[src/rtl/msi_pkg.sv]
// Shared encodings for the MSI request stage and its line storage.
//   ST_*  : per-line coherence state as seen by the MSI block (I/S/M)
//   WR_*  : WriteRead codes presented to the MSI block
//   HM_*  : HitMiss codes presented to the MSI block
//   ctrl_state_e : request controller FSM
package msi_pkg;

   localparam logic [2:0] ST_I = 3'b001;
   localparam logic [2:0] ST_S = 3'b010;
   localparam logic [2:0] ST_M = 3'b011;

   localparam logic [1:0] WR_READ  = 2'b00;
   localparam logic [1:0] WR_WRITE = 2'b01;
   localparam logic [1:0] WR_IDLE  = 2'b10;

   localparam logic [1:0] HM_MISS = 2'b00;
   localparam logic [1:0] HM_HIT  = 2'b01;

   typedef enum logic [2:0] {
      FSM_IDLE,
      FSM_LOOKUP,
      FSM_EVAL,
      FSM_WB,
      FSM_FILL,
      FSM_COMMIT
   } ctrl_state_e;

   // 000 is not a legal line state; the MSI block may emit it for "no
   // change requested" situations, so it collapses to Invalid.
   function automatic logic [2:0] legal_state(input logic [2:0] s);
      return (s == 3'b000) ? ST_I : s;
   endfunction

endpackage

[src/rtl/msi_line_array.sv]
// Direct-mapped line storage: per-line state, tag and one data word.
//   clk, rst_n            : clock, async active-low reset (state=I, tag/data=0)
//   rd_idx                : combinational read index
//   rd_state/tag/data     : contents of the indexed line
//   wr_idx                : single write port index
//   wr_state_en/wr_state  : state field write
//   wr_tag_en/wr_tag      : tag field write
//   wr_data_en/wr_data    : data field write
module msi_line_array
   import msi_pkg::*;
#(
   parameter int NUM_LINES = 4,
   parameter int INDEX_W   = 2,
   parameter int TAG_W     = 6,
   parameter int DATA_W    = 8
) (
   input  logic               clk,
   input  logic               rst_n,
   input  logic [INDEX_W-1:0] rd_idx,
   output logic [2:0]         rd_state,
   output logic [TAG_W-1:0]   rd_tag,
   output logic [DATA_W-1:0]  rd_data,
   input  logic [INDEX_W-1:0] wr_idx,
   input  logic               wr_state_en,
   input  logic [2:0]         wr_state,
   input  logic               wr_tag_en,
   input  logic [TAG_W-1:0]   wr_tag,
   input  logic               wr_data_en,
   input  logic [DATA_W-1:0]  wr_data
);

   logic [NUM_LINES-1:0][2:0]        state_q, state_d;
   logic [NUM_LINES-1:0][TAG_W-1:0]  tag_q,   tag_d;
   logic [NUM_LINES-1:0][DATA_W-1:0] data_q,  data_d;

   always_comb begin
      state_d = state_q;
      tag_d   = tag_q;
      data_d  = data_q;
      if (wr_state_en) state_d[wr_idx] = wr_state;
      if (wr_tag_en)   tag_d[wr_idx]   = wr_tag;
      if (wr_data_en)  data_d[wr_idx]  = wr_data;
   end

   always_ff @(posedge clk or negedge rst_n) begin
      if (!rst_n) begin
         for (int i = 0; i < NUM_LINES; i++) begin
            state_q[i] <= ST_I;
            tag_q[i]   <= '0;
            data_q[i]  <= '0;
         end
      end else begin
         state_q <= state_d;
         tag_q   <= tag_d;
         data_q  <= data_d;
      end
   end

   assign rd_state = state_q[rd_idx];
   assign rd_tag   = tag_q[rd_idx];
   assign rd_data  = data_q[rd_idx];

endmodule

[src/rtl/msi_cache_line_ctrl.sv]
// Upstream request stage for the MSI coherence block. Accepts one CPU
// request at a time, presents it to the MSI block for a single LOOKUP
// cycle, captures the MSI decision, runs memory write-back / fill and
// commits the new line state before answering the CPU.
//   Clock, Resetn                 : clock, async active-low reset
//   CpuReq*/CpuResp*              : CPU request / one-cycle response
//   WriteRead, HitMiss, StateCache: to MSI block (valid in LOOKUP only)
//   NewStateCache, WriteBackIn,
//   InvalidateIn                  : from MSI block, sampled at end of LOOKUP
//   MemWb*                        : victim write-back handshake
//   MemRd*                        : line fill handshake
//   DirInvalidate                 : one-cycle pulse in COMMIT on invalidate hit
module msi_cache_line_ctrl
   import msi_pkg::*;
#(
   parameter int ADDR_W    = 8,
   parameter int NUM_LINES = 4,
   parameter int DATA_W    = 8
) (
   input  logic              Clock,
   input  logic              Resetn,
   input  logic              CpuReqValid,
   output logic              CpuReqReady,
   input  logic              CpuReqWrite,
   input  logic [ADDR_W-1:0] CpuReqAddr,
   input  logic [DATA_W-1:0] CpuReqData,
   output logic              CpuRespValid,
   output logic              CpuRespHit,
   output logic [DATA_W-1:0] CpuRespData,
   output logic [1:0]        WriteRead,
   output logic [1:0]        HitMiss,
   output logic [2:0]        StateCache,
   input  logic [2:0]        NewStateCache,
   input  logic [1:0]        WriteBackIn,
   input  logic [1:0]        InvalidateIn,
   output logic              MemWbValid,
   output logic [ADDR_W-1:0] MemWbAddr,
   output logic [DATA_W-1:0] MemWbData,
   input  logic              MemWbAck,
   output logic              MemRdValid,
   output logic [ADDR_W-1:0] MemRdAddr,
   input  logic              MemRdAck,
   input  logic [DATA_W-1:0] MemRdData,
   output logic              DirInvalidate
);

   localparam int INDEX_W = $clog2(NUM_LINES);
   localparam int TAG_W   = ADDR_W - INDEX_W;

   ctrl_state_e       fsm_q,   fsm_d;
   logic [ADDR_W-1:0] addr_q,  addr_d;
   logic              wr_q,    wr_d;
   logic [DATA_W-1:0] wdata_q, wdata_d;
   logic [2:0]        nsc_q,   nsc_d;
   logic              wb_q,    wb_d;
   logic              inv_q,   inv_d;
   logic              hit_q,   hit_d;

   logic [INDEX_W-1:0] idx;
   logic [TAG_W-1:0]   req_tag;
   logic [2:0]         line_state;
   logic [TAG_W-1:0]   line_tag;
   logic [DATA_W-1:0]  line_data;
   logic               hit_now;

   logic               arr_state_en;
   logic               arr_tag_en;
   logic               arr_data_en;
   logic [DATA_W-1:0]  arr_data;

   assign idx     = addr_q[INDEX_W-1:0];
   assign req_tag = addr_q[ADDR_W-1:INDEX_W];
   assign hit_now = (line_tag == req_tag) && (line_state != ST_I);

   msi_line_array #(
      .NUM_LINES (NUM_LINES),
      .INDEX_W   (INDEX_W),
      .TAG_W     (TAG_W),
      .DATA_W    (DATA_W)
   ) u_lines (
      .clk         (Clock),
      .rst_n       (Resetn),
      .rd_idx      (idx),
      .rd_state    (line_state),
      .rd_tag      (line_tag),
      .rd_data     (line_data),
      .wr_idx      (idx),
      .wr_state_en (arr_state_en),
      .wr_state    (legal_state(nsc_q)),
      .wr_tag_en   (arr_tag_en),
      .wr_tag      (req_tag),
      .wr_data_en  (arr_data_en),
      .wr_data     (arr_data)
   );

   always_comb begin
      fsm_d   = fsm_q;
      addr_d  = addr_q;
      wr_d    = wr_q;
      wdata_d = wdata_q;
      nsc_d   = nsc_q;
      wb_d    = wb_q;
      inv_d   = inv_q;
      hit_d   = hit_q;
      unique case (fsm_q)
         FSM_IDLE: begin
            if (CpuReqValid) begin
               addr_d  = CpuReqAddr;
               wr_d    = CpuReqWrite;
               wdata_d = CpuReqData;
               fsm_d   = FSM_LOOKUP;
            end
         end
         FSM_LOOKUP: begin
            // MSI block has settled by now; freeze its decision.
            nsc_d = NewStateCache;
            wb_d  = (WriteBackIn == 2'b01);
            inv_d = (InvalidateIn == 2'b01);
            hit_d = hit_now;
            fsm_d = FSM_EVAL;
         end
         FSM_EVAL: begin
            if (wb_q)        fsm_d = FSM_WB;
            else if (!hit_q) fsm_d = FSM_FILL;
            else             fsm_d = FSM_COMMIT;
         end
         FSM_WB: begin
            if (MemWbAck) fsm_d = hit_q ? FSM_COMMIT : FSM_FILL;
         end
         FSM_FILL: begin
            if (MemRdAck) fsm_d = FSM_COMMIT;
         end
         FSM_COMMIT: fsm_d = FSM_IDLE;
         default:    fsm_d = FSM_IDLE;
      endcase
   end

   // Fill writes tag+data; commit writes state and, for writes, data.
   // The two never coincide, so one array port suffices.
   always_comb begin
      arr_state_en = (fsm_q == FSM_COMMIT);
      arr_tag_en   = (fsm_q == FSM_FILL) && MemRdAck;
      arr_data_en  = arr_tag_en || ((fsm_q == FSM_COMMIT) && wr_q);
      arr_data     = (fsm_q == FSM_COMMIT) ? wdata_q : MemRdData;
   end

   always_ff @(posedge Clock or negedge Resetn) begin
      if (!Resetn) begin
         fsm_q   <= FSM_IDLE;
         addr_q  <= '0;
         wr_q    <= 1'b0;
         wdata_q <= '0;
         nsc_q   <= ST_I;
         wb_q    <= 1'b0;
         inv_q   <= 1'b0;
         hit_q   <= 1'b0;
      end else begin
         fsm_q   <= fsm_d;
         addr_q  <= addr_d;
         wr_q    <= wr_d;
         wdata_q <= wdata_d;
         nsc_q   <= nsc_d;
         wb_q    <= wb_d;
         inv_q   <= inv_d;
         hit_q   <= hit_d;
      end
   end

   // Outputs decode straight from the FSM so reset takes effect at once.
   // Outside LOOKUP the MSI-facing bus looks like an idle, invalid line.
   always_comb begin
      CpuReqReady   = (fsm_q == FSM_IDLE);
      WriteRead     = WR_IDLE;
      HitMiss       = HM_MISS;
      StateCache    = ST_I;
      MemWbValid    = 1'b0;
      MemWbAddr     = '0;
      MemWbData     = '0;
      MemRdValid    = 1'b0;
      MemRdAddr     = '0;
      CpuRespValid  = 1'b0;
      CpuRespHit    = 1'b0;
      CpuRespData   = '0;
      DirInvalidate = 1'b0;
      unique case (fsm_q)
         FSM_LOOKUP: begin
            WriteRead  = wr_q ? WR_WRITE : WR_READ;
            HitMiss    = hit_now ? HM_HIT : HM_MISS;
            StateCache = line_state;
         end
         FSM_WB: begin
            MemWbValid = 1'b1;
            MemWbAddr  = {line_tag, idx};
            MemWbData  = line_data;
         end
         FSM_FILL: begin
            MemRdValid = 1'b1;
            MemRdAddr  = addr_q;
         end
         FSM_COMMIT: begin
            CpuRespValid  = 1'b1;
            CpuRespHit    = hit_q;
            CpuRespData   = wr_q ? '0 : line_data;
            DirInvalidate = inv_q;
         end
         default: ;
      endcase
   end

endmodule

[config.mk]
export PLATFORM = ihp-sg13g2
export DESIGN_NAME = msi_cache_line_ctrl
export DESIGN_NICKNAME = d
export VERILOG_FILES = /design/src/rtl/msi_pkg.sv /design/src/rtl/msi_line_array.sv /design/src/rtl/msi_cache_line_ctrl.sv
export SDC_FILE = /design/constraint.sdc
export NUM_CORES = 1
export LEC_CHECK = 0
export BUFFER_PORTS_ARGS = -buffer_cell sg13g2_buf_2
export CORE_MARGIN = 24
export CORE_UTILIZATION = 40
export DETAILED_ROUTE_END_ITERATION = 8
export SYNTH_ARGS = -nofsm -noshare
export SYNTH_HDL_FRONTEND = slang
export SYNTH_SLANG_ARGS = --single-unit
export TNS_END_PERCENT = 20
[constraint.sdc]
create_clock -name Clock -period 1.5 [get_ports Clock]
set_input_delay 0.3 -clock Clock [delete_from_list [all_inputs] [get_ports Clock]]
set_output_delay 0.3 -clock Clock [all_outputs]
set_load 0.05 [all_outputs]
==> Yosys cells after proc, flatten, opt, wreduce, memory -nomap -nowiden <==
Index checks and enable logic that the tools add are counted.
{ "op_classes": {"reduce_logical": 9, "magnitude_cmp": 2, "mux": 38, "eq_ne": 12} }
{ "op_table": {"columns": ["operator", "count"], "rows": [
  ["8-bit 2-to-1 mux", 8],
  ["32-bit bitwise mux", 1],
  ["24-bit bitwise mux", 1],
  ["3-bit 2-to-1 mux", 8],
  ["8-bit binary-select mux with 2-bit select", 1],
  ["8-bit demux with 2-bit select", 1],
  ["3-bit one-hot mux with 5 select lines", 1],
  ["6-bit binary-select mux with 2-bit select", 1],
  ["12-bit bitwise mux", 1],
  ["6-bit demux with 2-bit select", 1],
  ["6-bit 2-to-1 mux", 2],
  ["1-bit 2-to-1 mux", 9],
  ["3-bit binary-select mux with 2-bit select", 1],
  ["3-bit demux with 2-bit select", 1],
  ["3-bit by 2-bit equality test with 1-bit output, second input constant", 2],
  ["3-bit equality test, second input constant", 2],
  ["6-bit equality test", 1],
  ["3-bit logical NOT", 2],
  ["2-bit != test, second input constant", 3],
  ["2-bit by 1-bit equality test with 1-bit output, second input constant", 2],
  ["1-bit logical AND", 4],
  ["3-bit by 1-bit equality test with 1-bit output, second input constant", 1],
  ["2-bit by 3-bit less-than comparator with 1-bit output, second input constant", 1],
  ["3-bit by 1-bit != test with 1-bit output, second input constant", 1],
  ["other kinds (5)", 5]
]} }
{ "word_totals": {"out_inout_bits": 45, "elab_cells": 81, "input_bits": 37, "regBits": 94} }

==> Longest topological paths before layout <==
{ "logic_depth": {"word_depth": 6, "ltp_mapped": 7, "mapped_depth_nobuf": 5} }

==> Modules after synthesis <==
Synthesis repeated with hierarchy kept, for this count alone.
{ "unflattened": {"hier_cells": 329, "area_unflattened_um2": 8230.0} }
{ "by_module_without_submodules": {"columns": ["mod", "cells_each", "seq_area_each_um2", "area_per_inst_um2", "instances"], "rows": [
  ["msi_line_array", 179, 3331.2, 5461.3, 1],
  ["msi_cache_line_ctrl", 150, 1273.7, 2768.7, 1]
]} }

==> Worst setup path after synthesis <==
OpenSTA, ideal clock, no wires.
{ "synth_timing": {"path_type": "reg2out", "from": "register addr_q[0]", "to": "output HitMiss[0]", "t_arrival_ns": 1.237, "stages_incl_launch_ff": 6, "path_buffers": 1, "slack_ns": -0.037, "cell_sequence": "dfrbpq_1 -> buf_8 -> mux4_1 -> xnor2_1 -> nand4_1 -> nor3_1"} }
{ "synth_via": {"elab_chain_cells": 6, "word_cells_on_any_way": 9, "classes_between": "eq/ne (2); mux (6); reduce/logical (1)"} }
{ "synth_lines": {"columns": ["element", "line", "text"], "rows": [
  ["start: declaration", "msi_cache_line_ctrl.sv:51", "logic [ADDR_W-1:0] addr_q, addr_d;"],
  ["start signal: assignment", "msi_cache_line_ctrl.sv:159", "addr_q <= addr_d;"],
  ["6-bit binary-select mux with 2-bit select / 3-bit binary-select mux with 2-bit select (equally long branches)", "msi_line_array.sv:60, msi_line_array.sv:59", null],
  ["6-bit 2-to-1 mux (not written as such) / 3-bit 2-to-1 mux (equally long branches)", "msi_line_array.sv:60, msi_line_array.sv:59", null],
  ["6-bit equality test / 3-bit by 1-bit != test with 1-bit output (equally long branches)", "msi_cache_line_ctrl.sv:73", "assign hit_now = (line_tag == req_tag) && (line_state != ST_I);"],
  ["1-bit logical AND *", "msi_cache_line_ctrl.sv:73", null],
  ["1-bit 2-to-1 mux *", "msi_cache_line_ctrl.sv:188", "HitMiss = hit_now ? HM_HIT : HM_MISS;"],
  ["1-bit 2-to-1 mux *", "msi_cache_line_ctrl.sv:185", "unique case (fsm_q)"],
  ["end: declaration", "msi_cache_line_ctrl.sv:31", "output logic [1:0] HitMiss,"]
]} }
Mark *: on every way between the ends. The rest lies on a longest branch, timed or not. The select of a mux whose other input is x is not followed.

==> Worst setup path after layout <==
Same ends and word-level chain as after synthesis.

==> metrics.cfg <==
[critical_path]
r2r-end=u_lines.state_q[4]
worst-r2r-cell-count=7
required_ns=1.20
crit_type=register to output port
cp-end-kind=output port
timing.rr.start=addr_q[0]
critPathArrivalTime_ns=1.37
worst_setup_path_start_kind=register
crit_path_max_fanout=7
r2r_slack_ns=0.28

[synth]
synth_cell_types=31
netlist_top_cells_area=dfrbpq_1, mux2_1, mux4_1
syn_inst=346
yosysWarnings=1
synth.largest_area_cell=dfrbpq_1
syn_area_per_cell_um2=24.7
syn_nets=383
synth_seq_area_share_pct=53.8
syn_area_um2=8560
ys_ff_latch=94
netlist.area_leader.share_pct=53.8

[status]
violations=max-fanout violations, negative setup slack
status=finished, violations left

[flow_run]
cap_violations=0

[power_and_ir_drop]
power.leakage_nw=750
internal_power_mw=8.55
p_per_area_nw_per_um2=1080
pwr-share-seq_pct=49.0
clkPwrFrac_pct=20.9
netSwitchingFraction_pct=24.5
p_switching_mw=2.77
peakVddDrop_mv=22.2
combPwrFrac_pct=30.2

[floorplan]
taps=0
start_util_pct=40.9
rows=38
fp.dieW_um=194
core-area_um2=21000
die_y_um=194
dieArea_um2=37800
io_pins=82

[sta]
slew_violations=0
tightestPinTransition_ns=0.286
fin_ws_ns=-0.175
final.period_utilization_pct=112
hold_violations=0
slew-limit-headroom_pct=88.6
finalCriticalPeriod_ns=1.67
rsz0062_at_grt=true
setup_viol=3
fmax_ghz=0.597
finClkSkew_ns=0.00689
hold_slack_ns=0.141
drv_fanout=1

[min_path]
min_path_type=input port to register
hold_depth=2
hp-start=NewStateCache[0]
holdPathEnd=nsc_q[0]

[layout]
area_delta_synth_final_pct=22.0
fin_nets=513
drive_gt1_share_pct=31.9
diodes=0
post_layout_nonfiller_instances=476
final_common_cell=dfrbpq_1
final_cell_mix=dfrbpq_1, mux2_1, buf_2
nFillCells=1126

[clocking]
clk_pin_slew_ns=0.03
insertion_delay_ns=0.30
cts_buffer_depth=2
cts_tree=done
numCtsBuffers=17
htree_levels=4
cts.sinks=94
cts-root-buf=buf_8

[detailed_routing]
via_per_inst=6.29
drtIter0Drc=136
drt_wl_total_um=16400
first_pass_iters=4
num_vias=2993
ant_nets=0
drcViolationCount=0
wl_per_cell_um=34.5

[placed_design]
port_buffers=80
dp_hpwl_um=12400
dp_cells=448
dp_slack_ns=-0.0190
gp_congestion=0.527

[global_route]
grt.total_usage_pct=5.96
grt_pass1_vias=3240
overflow=0
grt_max_degree=17
grt_pass1_wl_um=24400
antenna_found_initial=0

## final cells by class
class	instances	area, um^2	area share [%]
flip-flops and latches	94	4610	44.2
multi-input cells	217	3420	32.8
repair buffers	140	1610	15.4
inverters	5	32.7	0.313
clock inverters	2	10.9	0.104
tie cells	1	7.26	0.0695
clock buffers	17	749	7.18
## per-stage QoR
step / cell area [um^2] / utilization, % / TNS (ns) / power [mW]
finish: 10400 / 49.8 / -0.225 / 11.3
global route: 10400 / 49.8 / -1.01 / 11.8
CTS: 10200 / 48.9 / -1.04 / 11.2
detailed placement: 9340 / 44.6 / -0.0190 / 8.76
global placement: 9340 / 44.6 / 0 / 8.71
floorplan: 8570 / - / 0 / 8.13
## how the worst max path moves through the flow
stage	end	slack (ns)	startpoint
after detailed placement	HitMiss[0]	-0.02	addr_q[0]
after global placement	HitMiss[0]	0.005	addr_q[0]
final	HitMiss[0]	-0.17	addr_q[0]
after floorplan	HitMiss[0]	0.15	addr_q[0]
after CTS	HitMiss[0]	-0.19	addr_q[0]
after global routing	HitMiss[0]	-0.27	addr_q[0]
## synth_stat cells (all sizes together)
library cell and instances:
and2 41, a22oi 1, nor2b 5, nand2 10, nor2 14, nand4 4, xnor2 6, mux2 98
dfrbpq 94, nand3 2, tielo 1, buf 29, mux4 17, inv 5, a21oi 4, nand2b 8
o21ai 3, or3 1, nand3b 1, nor3 2
## power groups by stage
| stage | logic (mW) | registers (mW) | clock network (mW) |
|---|---|---|---|
| global placement | 3.15 | 5.56 | 0 |
| detailed placement | 3.18 | 5.59 | 0 |
| CTS | 3.28 | 5.56 | 2.38 |
| floorplan | 2.85 | 5.29 | 0 |
| global route | 3.65 | 5.66 | 2.48 |
| finish | 3.41 | 5.54 | 2.36 |
## critical path: stages (launching register included)
cell,delay (ns)
dfrbpq_2,0.25
mux4_1,0.27
xnor2_1,0.12
nand4_1,0.17
nor3_2,0.15
buf_8,0.12
## layer usage
metal   track usage, %  wire (um)  vias up
Metal5               0          0        -
Metal4               0         78        0
Metal1               -          -     1559
Metal3            9.38       7310       22
Metal2            15.1       9020     1412
## registers in the layout (all words and copies together) (netlist names)
| register | count |
|---|---|
| u_lines.data_q | 32 |
| u_lines.tag_q | 24 |
| u_lines.state_q | 12 |
| addr_q | 8 |
| wdata_q | 8 |
| fsm_q | 3 |
| nsc_q | 3 |
| hit_q | 1 |
| inv_q | 1 |
| wb_q | 1 |
| wr_q | 1 |
## logic make-up after synthesis
logic type,count (synthesis),synth area share (%)
flip-flops,94,53.8
buffers and inverters,34,6.31
AND/OR/NAND/NOR,88,9.41
multiplexers,115,28.5
XOR/XNOR,6,1.02
AO/OA/AOI/OAI,8,0.868
other,1,0.0848
## timing repair
action	in CTS	in global routing
hold buffers	0	0
setup endpoints to repair	33	29
gates resized for setup	23	29
pin swaps	3	5
setup buffers	4	6
Note: power is estimated with default switching activity, not from simulation.
